==> config.mk <==
export PLATFORM = asap7
export DESIGN_NAME = alu_sequencer
export DESIGN_NICKNAME = d
export VERILOG_FILES = /design/src/rtl/alu_sequencer.sv
export SDC_FILE = /design/constraint.sdc
export NUM_CORES = 1
export LEC_CHECK = 0
export ABC_AREA = 1
export ABC_CLOCK_PERIOD_IN_PS = 244
export BUFFER_PORTS_ARGS = -buffer_cell BUFx2_ASAP7_75t_R
export CORE_AREA = 1.2 1.2 32.1 20
export CORNER = BC
export CTS_CLUSTER_DIAMETER = 15
export DETAILED_ROUTE_END_ITERATION = 10
export DIE_AREA = 0 0 33.3 21.2
export GPL_ROUTABILITY_DRIVEN = 0
export PLACE_DENSITY_LB_ADDON = 0.08
export SYNTH_ARGS = -nofsm -noshare
export SYNTH_HDL_FRONTEND = slang
export SYNTH_SLANG_ARGS = --single-unit
==> constraint.sdc <==
# times in ps, capacitances in fF
create_clock -name clk -period 244 [get_ports clk]
set_input_delay 12.2 -clock clk [delete_from_list [all_inputs] [get_ports clk]]
set_output_delay 12.2 -clock clk [all_outputs]
set_load 5 [all_outputs]
==> src/rtl/alu_sequencer.sv <==
// Control stage in front of a combinational ALU. It accepts instructions over valid/ready,
// owns an 8 x WIDTH register file, and keeps the architectural C/Z/N flags.
module alu_sequencer #(
  parameter int WIDTH = 20,
  parameter int NREGS = 8
) (
  input  logic             clk,
  input  logic             rst,
  input  logic             instr_valid,
  output logic             instr_ready,
  input  logic [19:0]      instr,
  output logic [13:0]      alu_op,
  output logic [WIDTH-1:0] alu_a,
  output logic [WIDTH-1:0] alu_b,
  output logic             alu_cin,
  input  logic [WIDTH-1:0] alu_result,
  input  logic             alu_cout,
  input  logic             alu_z,
  input  logic             alu_n,
  input  logic             ext_we,
  input  logic [2:0]       ext_waddr,
  input  logic [WIDTH-1:0] ext_wdata,
  input  logic [2:0]       dbg_addr,
  output logic [WIDTH-1:0] dbg_data,
  output logic             flag_c,
  output logic             flag_z,
  output logic             flag_n,
  output logic             done,
  output logic             illegal
);

  localparam logic [13:0] OP_NOT   = 14'h0A7;
  localparam logic [13:0] OP_OR    = 14'h0D1;
  localparam logic [13:0] OP_AND   = 14'h0BC;
  localparam logic [13:0] OP_XOR   = 14'h0E6;
  localparam logic [13:0] OP_SHFTR = 14'h0FB;
  localparam logic [13:0] OP_SHFTL = 14'h110;
  localparam logic [13:0] OP_ROTR  = 14'h125;
  localparam logic [13:0] OP_ROTL  = 14'h13A;
  localparam logic [13:0] OP_SWAP  = 14'h14F;
  localparam logic [13:0] OP_INC   = 14'h164;
  localparam logic [13:0] OP_DEC   = 14'h179;
  localparam logic [13:0] OP_ADD   = 14'h18E;
  localparam logic [13:0] OP_ADDC  = 14'h1A3;
  localparam logic [13:0] OP_SUB   = 14'h1B8;
  localparam logic [13:0] OP_SUBC  = 14'h1CD;
  localparam logic [13:0] OP_EQ    = 14'h1E2;
  localparam logic [13:0] OP_GT    = 14'h1F7;
  localparam logic [13:0] OP_LT    = 14'h20C;
  localparam logic [13:0] OP_GET   = 14'h221;
  localparam logic [13:0] OP_LET   = 14'h236;

  typedef enum logic [2:0] {S_IDLE, S_EXEC, S_WB, S_WB2, S_ILL} state_t;
  typedef enum logic [1:0] {C_RESULT, C_SWAP, C_CMP, C_ILLEGAL} op_class_t;

  function automatic op_class_t classify(input logic [13:0] op);
    case (op)
      OP_NOT, OP_OR, OP_AND, OP_XOR, OP_SHFTR, OP_SHFTL, OP_ROTR, OP_ROTL,
      OP_INC, OP_DEC, OP_ADD, OP_ADDC, OP_SUB, OP_SUBC: classify = C_RESULT;
      OP_SWAP:                                           classify = C_SWAP;
      OP_EQ, OP_GT, OP_LT, OP_GET, OP_LET:               classify = C_CMP;
      default:                                           classify = C_ILLEGAL;
    endcase
  endfunction

  state_t           state;
  op_class_t        cls_q;
  logic             carry_q;
  logic [2:0]       rd_q;
  logic [2:0]       rs_q;
  logic [WIDTH-1:0] result_q;
  logic [WIDTH-1:0] regs [NREGS];

  logic [13:0] in_op;
  logic [2:0]  in_rd;
  logic [2:0]  in_rs;
  op_class_t   in_cls;

  assign in_op  = instr[19:6];
  assign in_rd  = instr[5:3];
  assign in_rs  = instr[2:0];
  assign in_cls = classify(in_op);

  assign instr_ready = (state == S_IDLE);
  assign alu_cin     = flag_c;
  assign dbg_data    = regs[dbg_addr];

  // NOTE: all state here uses non-blocking assignments, so the operand reads in IDLE
  // see pre-edge register contents even when a writeback or external write lands on
  // the same edge.
  always_ff @(posedge clk) begin
    if (rst) begin
      state    <= S_IDLE;
      cls_q    <= C_RESULT;
      carry_q  <= 1'b0;
      rd_q     <= '0;
      rs_q     <= '0;
      result_q <= '0;
      alu_op   <= '0;
      alu_a    <= '0;
      alu_b    <= '0;
      flag_c   <= 1'b0;
      flag_z   <= 1'b0;
      flag_n   <= 1'b0;
      done     <= 1'b0;
      illegal  <= 1'b0;
      // NOTE: the register file is reset word by word because software relies on
      // R0..R7 reading zero after reset; it is small enough to live in flops.
      for (int i = 0; i < NREGS; i++) regs[i] <= '0;
    end else begin
      done    <= 1'b0;
      illegal <= 1'b0;

      // Internal writebacks below are assigned later, so they win on an address clash.
      if (ext_we) regs[ext_waddr] <= ext_wdata;

      case (state)
        S_IDLE: begin
          if (instr_valid) begin
            alu_op  <= in_op;
            alu_a   <= regs[in_rd];
            alu_b   <= regs[in_rs];
            rd_q    <= in_rd;
            rs_q    <= in_rs;
            cls_q   <= in_cls;
            carry_q <= (in_op == OP_ADDC) || (in_op == OP_SUBC);
            if (in_cls == C_ILLEGAL) begin
              illegal <= 1'b1;
              state   <= S_ILL;
            end else begin
              state <= S_EXEC;
            end
          end
        end
        S_EXEC: begin
          result_q <= alu_result;
          if (carry_q) flag_c <= alu_cout;
          if (cls_q == C_CMP) begin
            flag_z <= alu_z;
            flag_n <= alu_n;
          end
          done  <= (cls_q != C_SWAP);
          state <= S_WB;
        end
        S_WB: begin
          case (cls_q)
            C_RESULT: begin
              regs[rd_q] <= result_q;
              state      <= S_IDLE;
            end
            C_SWAP: begin
              regs[rd_q] <= alu_b;
              done       <= 1'b1;
              state      <= S_WB2;
            end
            default: state <= S_IDLE;
          endcase
        end
        S_WB2: begin
          // With rd == rs this rewrites the original value, leaving the register unchanged.
          regs[rs_q] <= alu_a;
          state      <= S_IDLE;
        end
        default: state <= S_IDLE;
      endcase
    end
  end

endmodule

==> results of run 1 <==
critical path, stage by stage, from the launching register on:
cell and delay, ps:
DFFHQNx1 42, INVx2 7, OR4x2 40, BUFx6f 19, NAND2x2 11, OAI21x1 16, BUFx6f 17, NOR2x2 18
BUFx6f 20, BUFx6f 16, AOI21x1 11, AOI21x1 12, NAND2x1 7
power by group through the flow:
stage	combinational, mW	sequential (mW)	clock [mW]
final	0.954	1.65	1.40
after global routing	0.979	1.65	1.43
after CTS	0.926	1.65	1.39
after detailed placement	0.859	1.71	0
after global placement	0.854	1.71	0
after floorplan	0.653	1.70	0
cell usage after synthesis:
| library cell | number |
|---|---|
| AND3x1 | 30 |
| BUFx2 | 153 |
| AOI21x1 | 380 |
| AO22x1 | 20 |
| NOR3x1 | 1 |
| INVx2 | 1 |
| OAI22x1 | 1 |
| NOR2x1 | 63 |
| BUFx3 | 50 |
| OA211x2 | 5 |
| OAI21x1 | 15 |
| OR4x1 | 4 |
| AOI22x1 | 6 |
| NAND2x1 | 696 |
| AO32x1 | 40 |
| BUFx4f | 4 |
| AND2x2 | 50 |
| AND4x1 | 1 |
| NOR2x2 | 5 |
| INVx1 | 282 |
| AO21x1 | 375 |
| OA21x2 | 164 |
| DFFHQNx1 | 251 |
| BUFx6f | 16 |
| OR2x2 | 7 |
sequential cells by signal (all words and copies together), names as in the netlist, 2 cells and up:
name	flops
alu_a	20
alu_b	20
alu_op	14
cls_q	2
rd_q	3
regs	160
result_q	20
rs_q	3
state	3
repair_timing:
action	CTS	global route
hold buffers	196	0
setup endpoints to repair	4	160
setup buffers	0	13
cloned	1	5
hold endpoints to repair	214	0
pin swaps	0	20
resized for setup	1	28
metrics by stage:
stage                util  instances  cell area [sq um]
finish              0.570       3141                327
global route        0.570       3141                327
CTS                 0.565       3123                325
detailed placement  0.528       2901                303
global placement    0.528       2901                303
floorplan               -       2620                284
routing by layer:
layer,GRT usage,up-vias
M7,0,-
M6,0,0
M5,0.0183,8
M4,0.0925,225
M3,0.294,2402
M2,0.410,14100
M1,-,9200
layout make-up:
| cell class | count | share of cell area |
|---|---|---|
| Clock inverter | 1 | 0.000980 |
| Inverter | 283 | 0.0380 |
| Multi-Input combinational cell | 1864 | 0.551 |
| Clock buffer | 24 | 0.0204 |
| Sequential cell | 251 | 0.224 |
| Timing Repair Buffer | 545 | 0.150 |
| Tap cell | 173 | 0.0154 |
final timing paths:
path	slack, ps	to	cells past startpoint	start
max	-6	regs[3][3]$_DFFE_PP_	12	state[2]$_SDFFE_PP0P_
min	2	regs[4][17]$_DFFE_PP_	6	ext_wdata[17]
max reg2reg	-6	regs[3][3]$_DFFE_PP_	12	state[2]$_SDFFE_PP0P_
min reg2reg	46	carry_q$_SDFFE_PP0P_	2	carry_q$_SDFFE_PP0P_
logic make-up after synthesis:
family / count (synthesis)
buffers and inverters: 506
AOI/OAI and AO/OA: 1006
DFF: 251
and+or+nand+nor: 857
==> flow_metrics.env, run 1 <==
export IMPL_run_status="finished with violations"
export IMPL_violations="negative setup slack"
export IMPL_numCtsBuffers=15
export IMPL_maxCapViolations=0
export IMPL_grt_total_usage=0.166
export IMPL_syn_area_per_cell_sq_um=0.108
export IMPL_start_util=0.494
export IMPL_switching_power_mw=1.22
export IMPL_clock_power_share=0.349
export IMPL_yosys_area_top_type="DFFHQNx1"
export IMPL_syn2layout_area_growth_pct=15.4
export IMPL_hold_viol=0
export IMPL_yosys_warnings=1
export IMPL_max_freq_mhz=4000
export IMPL_postRouteAntennaNets=0
export IMPL_io_pins=154
export IMPL_clock_sinks=251
export IMPL_grt_max_degree=72
export IMPL_period_share=1.02
export IMPL_layout_common_cells="NAND2x1, AOI21x1, AO21x1, BUFx2, INVx1"
export IMPL_rsz0062_at_grt="true"
export IMPL_nNetsFinal=3033
export IMPL_cp_required_ps=305
export IMPL_die_area_sq_um=706
export IMPL_clk_latency_ps=70
export IMPL_synth_compound_area_frac=0.368
export IMPL_ys_ff_latch=251
export IMPL_root_buffer="BUFx8"
export IMPL_p_sw_frac=0.305
export IMPL_crit_arrival_ps=311
export IMPL_ys_seq_area_frac=0.258
export IMPL_period_minus_slack_ps=250
export IMPL_layout_commonest_cell="NAND2x1"
export IMPL_dp_hpwl_mm=7.09
export IMPL_tightest_slew_ps=168
export IMPL_setup_slack_ps=-6.00
export IMPL_grt_first_pass_wirelength_mm=14.2
export IMPL_fin_hold_ws_ps=1.57
export IMPL_drtPass1Iterations=4
export IMPL_drc_errors=0
export IMPL_critPathLaunchType="register"
export IMPL_skew_ps=9.41
export IMPL_register_area_sq_um=73.2
export IMPL_drtIter0Drc=490
export IMPL_drive_gt1_frac=0.274
export IMPL_slew_violations=0
export IMPL_multi_input_comb_area_sq_um=181
export IMPL_cts_tree="done"
export IMPL_leakage_nw=225
export IMPL_crit_fanout=7
export IMPL_synth_cell_types=25
export IMPL_power_per_cell_area_nw_per_um2=12200
export IMPL_num_rows=69
export IMPL_core_sq_um=574
export IMPL_die_y_um=21.2
export IMPL_slew_headroom=0.474
export IMPL_vias=26000
export IMPL_peakVddDrop_uv=5220
export IMPL_clk_pin_slew_ps=17
export IMPL_finalPower_mw=4.01
export IMPL_port_buffers=153
export IMPL_viasPerCell=8.26
export IMPL_syn_area_sq_um=284
export IMPL_p_int_mw=2.78
export IMPL_finalSetupViolCount=80
export IMPL_m3WireLength_mm=4.25
export IMPL_first_global_vias=22000
export IMPL_die_w_um=33.3
export IMPL_htree_num_levels=1
export IMPL_grt_overflow=0
export IMPL_synth_comb_area_leader="compound AO/OA/AOI/OAI gates"
export IMPL_end_kind="register"
export IMPL_clock_path_buffers=3
export IMPL_seq_power_share=0.412
export IMPL_totalWireLength_mm=10.1
export IMPL_n_antenna_cell=0
export IMPL_top_layer_used="M6"
export IMPL_wirelength_m2_mm=3.78
export IMPL_crit_type="reg -> reg"
export IMPL_synthCells=2620
export IMPL_post_place_ws_ps=0.182
export IMPL_synth_top_cell_area_share=0.258
export IMPL_combPwrFrac=0.238
export IMPL_min_path_type="in -> reg"
export IMPL_m4_length_mm=1.90
export IMPL_wire_per_inst_um=3.23
export IMPL_synth_xor_area_share=0
export IMPL_synthAdderAreaFrac=0
export IMPL_synth_simple_area_share=0.266
export IMPL_setup_tns_ps=-168
export IMPL_nFillCells=3153
export IMPL_synth_area_top_cells="DFFHQNx1, NAND2x1, AOI21x1, AO21x1, OA21x2"
export IMPL_syn_num_nets=2693
Note: power is estimated with default switching activity, not from simulation.
==> inputs of run 2 (changes only) <==
CELL_PAD_IN_SITES_DETAIL_PLACEMENT = 1   (was unset)
CELL_PAD_IN_SITES_GLOBAL_PLACEMENT = 2   (was unset)
CORE_AREA = 1.2 1.2 36.2 22.4   (was 1.2 1.2 32.1 20)
DIE_AREA = 0 0 37.4 23.6   (was 0 0 33.3 21.2)
==> run 2 against run 1 <==
Against the previous run: the run ends with negative hold slack, negative setup slack unresolved; non-clock buffer count is 13 higher; die area increased by 25%; cell count increased by 1.1%; fmax rose by 1.9%; routed wire length up 14%; register-to-register slack gained 5 ps; flip-flop and latch count did not move; first-iteration DRC count fell by 40%; highest routed layer unchanged.
==> flow_metrics.env, run 2 (same netlist as run 1, synthesis figures left out) <==
export IMPL_grt_overflow=0
export IMPL_r2r_cells=10
export IMPL_die_area_sq_um=883
export IMPL_cp_required_ps=302
export IMPL_fin_hold_ws_ps=-0.858
export IMPL_nNetsFinal=3047
export IMPL_slew_headroom=0.511
export IMPL_drc_errors=0
export IMPL_violations="negative hold slack, negative setup slack"
export IMPL_start_util=0.391
export IMPL_m3WireLength_mm=4.74
export IMPL_period_share=1.01
export IMPL_grt_first_pass_wirelength_mm=15.8
export IMPL_post_place_ws_ps=0.947
export IMPL_drive_gt1_frac=0.278
export IMPL_min_path_cells=7
export IMPL_dp_hpwl_mm=8.15
export IMPL_setup_slack_ps=-1.38
export IMPL_crit_type="reg -> reg"
export IMPL_setup_tns_ps=-1.96
export IMPL_n_antenna_cell=0
export IMPL_hold_viol=1
export IMPL_clk_latency_ps=68
export IMPL_run_status="finished with violations"
export IMPL_clk_pin_slew_ps=18
export IMPL_vias=26500
export IMPL_r2r_setup_slack_ps=-1
export IMPL_num_rows=77
export IMPL_clock_path_buffers=3
export IMPL_viasPerCell=8.34
export IMPL_power_per_cell_area_nw_per_um2=12200
export IMPL_largest_register="regs"
export IMPL_postRouteAntennaNets=0
export IMPL_nFillCells=5095
export IMPL_cts_tree="done"
export IMPL_r2r_start="state[1]$_SDFFE_PP0P_"
export IMPL_layout_common_cells="NAND2x1, AOI21x1, AO21x1, BUFx2, INVx1"
export IMPL_tightest_slew_ps=157
export IMPL_numCtsBuffers=16
export IMPL_grt_total_usage=0.152
export IMPL_rsz0062_at_grt="true"
export IMPL_wire_per_inst_um=3.65
export IMPL_io_pins=154
export IMPL_core_sq_um=726
export IMPL_wirelength_m2_mm=5.00
export IMPL_peakVddDrop_uv=8000
export IMPL_largest_register_ffs=160
export IMPL_period_minus_slack_ps=245
export IMPL_totalWireLength_mm=11.6
export IMPL_max_freq_mhz=4080
export IMPL_slew_violations=0
export IMPL_die_w_um=37.4
export IMPL_critPathLaunchType="register"
export IMPL_finalSetupViolCount=4
export IMPL_leakage_nw=226
export IMPL_clock_sinks=251
export IMPL_first_global_vias=22600
export IMPL_port_buffers=153
export IMPL_m4_length_mm=1.68
export IMPL_drtPass1Iterations=4
export IMPL_maxCapViolations=0
export IMPL_syn2layout_area_growth_pct=16.0
export IMPL_grt_max_degree=62
export IMPL_crit_fanout=11
export IMPL_die_y_um=23.6
export IMPL_crit_end="regs[1][14]$_DFFE_PP_"
export IMPL_htree_num_levels=1
export IMPL_crit_arrival_ps=303
export IMPL_r2r_end="regs[1][14]$_DFFE_PP_"
export IMPL_skew_ps=7.16
export IMPL_min_path_type="in -> reg"
export IMPL_end_kind="register"
export IMPL_layout_commonest_cell="NAND2x1"
export IMPL_root_buffer="BUFx8"
export IMPL_drtIter0Drc=292
export IMPL_cp_startpoint="state[1]$_SDFFE_PP0P_"
==> run 2: cell types whose count changed in the layout (fill, tap and decap cells not counted), sizes merged <==
cell / change
BUF: +15
INV: +1
==> run 2: worst min-delay path by stage <==
stage,start,end,slack (ps)
CTS,ext_wdata[3],regs[0][3]$_DFFE_PP_,0.04
global placement,alu_result[6],result_q[6]$_SDFFE_PP0P_,30
finish,ext_wdata[3],regs[0][3]$_DFFE_PP_,-0.9
global route,ext_wdata[3],regs[0][3]$_DFFE_PP_,0.7
floorplan,instr[11],alu_op[5]$_SDFFE_PP0P_,18
detailed placement,alu_result[1],result_q[1]$_SDFFE_PP0P_,29
==> run 2: report_power, final <==
group	total [mW]	internal, mW	leakage, nW	switching, mW
Clock	1.40	0.750	6.58	0.646
Sequential	1.65	1.62	41.2	0.0384
Combinational	0.970	0.391	178	0.580
Total	4.02	2.76	226	1.26
==> run 2: timing repair <==
| action | 4_1_cts | 5_1_grt |
|---|---|---|
| setup buffers | 3 | 11 |
| hold buffers | 202 | 0 |
| hold endpoints to repair | 210 | 0 |
| pin swaps | 0 | 11 |
| cloned | 0 | 5 |
| setup endpoints to repair | 2 | 122 |
| resized for setup | 0 | 27 |
==> run 2: area by class of cell <==
| class | instances | area [sq um] | share of cell area |
|---|---|---|---|
| Tap cell | 193 | 5.63 | 0.0171 |
| Clock inverter | 2 | 0.423 | 0.00128 |
| Clock buffer | 26 | 6.58 | 0.0200 |
| Sequential cell | 251 | 73.2 | 0.222 |
| Inverter | 283 | 12.5 | 0.0379 |
| Multi-Input combinational cell | 1864 | 180 | 0.548 |
| Timing Repair Buffer | 558 | 50.4 | 0.153 |
==> run 2: worst max-delay path, cell delays in order (launching register included) <==
cell and delay (ps):
DFFHQNx1 42, BUFx3 18, OR4x1 29, BUFx3 16, OA21x2 22, NOR2x2 14
BUFx6f 18, AND2x2 19, BUFx6f 18, NAND2x1 11, NAND2x1 11
==> run 2: metal layers <==
layer | GRT usage | share of wire | vias up
M7 | 0 | 0 | -
M4 | 0.0671 | 0.14 | 177
M5 | 0.0149 | 0.016 | 2
M6 | 0 | 0.00017 | 0
M3 | 0.262 | 0.41 | 2022
M1 | - | - | 9230
M2 | 0.400 | 0.43 | 15100
==> run 2: through the flow <==
| stage | instance area (sq um) | util | power, mW | cells |
|---|---|---|---|---|
| 3_5_place_dp | 304 | 0.419 | 2.59 | 2928 |
| 2_1_floorplan | 284 | - | 2.35 | 2620 |
| 6_report | 329 | 0.453 | 4.02 | 3177 |
| 4_1_cts | 326 | 0.449 | 4.01 | 3161 |
| 3_3_place_gp | 304 | 0.419 | 2.58 | 2928 |
| 5_1_grt | 329 | 0.453 | 4.10 | 3177 |
==> inputs of run 3 (changes only) <==
CORE_AREA = 1.2 1.2 39.5 20.6   (was 1.2 1.2 36.2 22.4)
DIE_AREA = 0 0 40.7 21.8   (was 0 0 37.4 23.6)
GPL_TIMING_DRIVEN = 0   (was unset)
==> run 3 against run 2 <==
Against the previous run: the flow finishes with violations (negative setup slack); routed wire length grew 8.4%; non-clock buffer count grew 55; count of clock-buffer cells in the layout shrank 5; combinational power grew 2%; clock power is essentially flat; flip-flop and latch count is the same; core utilization shrank 0.23 points; critical path depth is the same; fmax shrank 2.4%; worst setup slack lost 6.1 ps.
==> flow_metrics.env, run 3 (same netlist as run 1, synthesis figures left out) <==
export IMPL_grt_overflow=0
export IMPL_fin_util=0.451
export IMPL_maxCapViolations=0
export IMPL_nFillCells=5109
export IMPL_crit_arrival_ps=309
export IMPL_drtPass1Iterations=6
export IMPL_drc_errors=0
export IMPL_skew_ps=8.09
export IMPL_syn2layout_area_growth_pct=16.4
export IMPL_run_status="finished with violations"
export IMPL_viasPerCell=8.31
export IMPL_die_y_um=21.8
export IMPL_leakage_nw=226
export IMPL_grt_first_pass_wirelength_mm=16.7
export IMPL_clock_path_buffers=3
export IMPL_rsz0062_at_grt="true"
export IMPL_vias=26700
export IMPL_hold_viol=0
export IMPL_power_per_cell_area_nw_per_um2=12200
export IMPL_layout_common_cells="NAND2x1, BUFx2, AOI21x1, AO21x1, INVx1"
export IMPL_tightest_slew_ps=72.3
export IMPL_peakVddDrop_uv=10100
export IMPL_slew_headroom=0.774
export IMPL_root_buffer="BUFx8"
export IMPL_period_minus_slack_ps=251
export IMPL_finalNonFillerCells=3212
export IMPL_setup_slack_ps=-7.48
export IMPL_period_share=1.03
export IMPL_totalWireLength_mm=12.6
export IMPL_min_path_type="in -> reg"
export IMPL_core_sq_um=733
export IMPL_clock_sinks=251
export IMPL_finalSetupViolCount=97
export IMPL_crit_fanout=10
export IMPL_end_kind="register"
export IMPL_drtIter0Drc=383
export IMPL_nNetsFinal=3100
export IMPL_layout_commonest_cell="NAND2x1"
export IMPL_grt_max_degree=26
export IMPL_grt_total_usage=0.163
export IMPL_drive_gt1_frac=0.290
export IMPL_n_antenna_cell=0
export IMPL_postRouteAntennaNets=0
export IMPL_critPathLaunchType="register"
export IMPL_first_global_vias=23100
export IMPL_io_pins=154
export IMPL_finalPower_mw=4.02
export IMPL_cts_tree="done"
export IMPL_clk_pin_slew_ps=16
export IMPL_die_area_sq_um=887
export IMPL_violations="negative setup slack"
export IMPL_clk_latency_ps=71
export IMPL_largest_register="regs"
export IMPL_numCtsBuffers=15
export IMPL_wire_per_inst_um=3.92
export IMPL_die_w_um=40.7
export IMPL_num_rows=71
export IMPL_port_buffers=130
export IMPL_crit_type="reg -> reg"
export IMPL_slew_violations=0
export IMPL_htree_num_levels=1
export IMPL_cp_required_ps=301
export IMPL_dp_cells=2928
export IMPL_max_freq_mhz=3980
export IMPL_setup_tns_ps=-224
export IMPL_largest_register_ffs=160
export IMPL_start_util=0.387
export IMPL_dp_hpwl_mm=9.65
[run 3: power by group]
| group | switching (mW) | internal [mW] | leakage (nW) | total [mW] |
|---|---|---|---|---|
| Combinational | 0.604 | 0.381 | 178 | 0.986 |
| Clock | 0.640 | 0.742 | 6.53 | 1.38 |
| Sequential | 0.0418 | 1.61 | 41.2 | 1.66 |
| Total | 1.29 | 2.74 | 226 | 4.02 |
[run 3: repair_timing]
item / 4_1_cts / 5_1_grt
gates cloned: 0 / 7
setup buffers: 26 / 16
hold endpoints to repair: 204 / 0
hold buffers: 211 / 0
resized for setup: 40 / 73
pin swaps: 26 / 22
endpoints found under the setup margin: 160 / 159
[run 3: path summary, 6_finish.rpt]
| path | from | endpoint | slack (ps) | cells past startpoint |
|---|---|---|---|---|
| max | state[2]$_SDFFE_PP0P_ | regs[0][13]$_DFFE_PP_ | -7 | 10 |
| min | instr[11] | alu_op[5]$_SDFFE_PP0P_ | 3 | 5 |
| max reg2reg | state[2]$_SDFFE_PP0P_ | regs[0][13]$_DFFE_PP_ | -7 | 10 |
| min reg2reg | regs[7][2]$_DFFE_PP_ | regs[7][2]$_DFFE_PP_ | 51 | 3 |
[run 3: worst max-delay path, cell delays in order (launching register included)]
cell and delay [ps]:
DFFHQNx1 43, INVx2 7, OR4x1 25, BUFx6f 17, BUFx12f 16, OAI21x1 23
NOR2x2 25, AOI21x1 18, BUFx3 27, AOI21x1 11, NAND2x1 9
[run 3: layout make-up]
cell class / count / area [sq um] / share of cell area
clock buffer: 21 / 6.23 / 0.0188
clock inverter: 3 / 0.350 / 0.00106
timing repair buffer: 390 / 30.8 / 0.0933
sequential: 251 / 73.2 / 0.221
buffer: 223 / 21.5 / 0.0651
inverter: 283 / 12.4 / 0.0376
multi-input combinational: 1863 / 181 / 0.547
tap: 178 / 5.19 / 0.0157
[run 3: per-layer routing]
layer	wire (um)	global-route usage
M2	5340	0.413
M3	4700	0.257
M4	2240	0.115
M5	235	0.0174
M6	70	0.00773
M7	0	0
[run 3: per-stage QoR]
stage / worst slack, ps / hold WS (ps) / instance area [sq um]
after floorplan: 19.1 / 17.8 / 284
after global placement: -39.5 / 29.6 / 298
after detailed placement: -41.3 / 29.4 / 298
after CTS: -1.96 / 0.287 / 325
after global routing: -14.0 / 1.66 / 331
final: -7.48 / 2.64 / 331
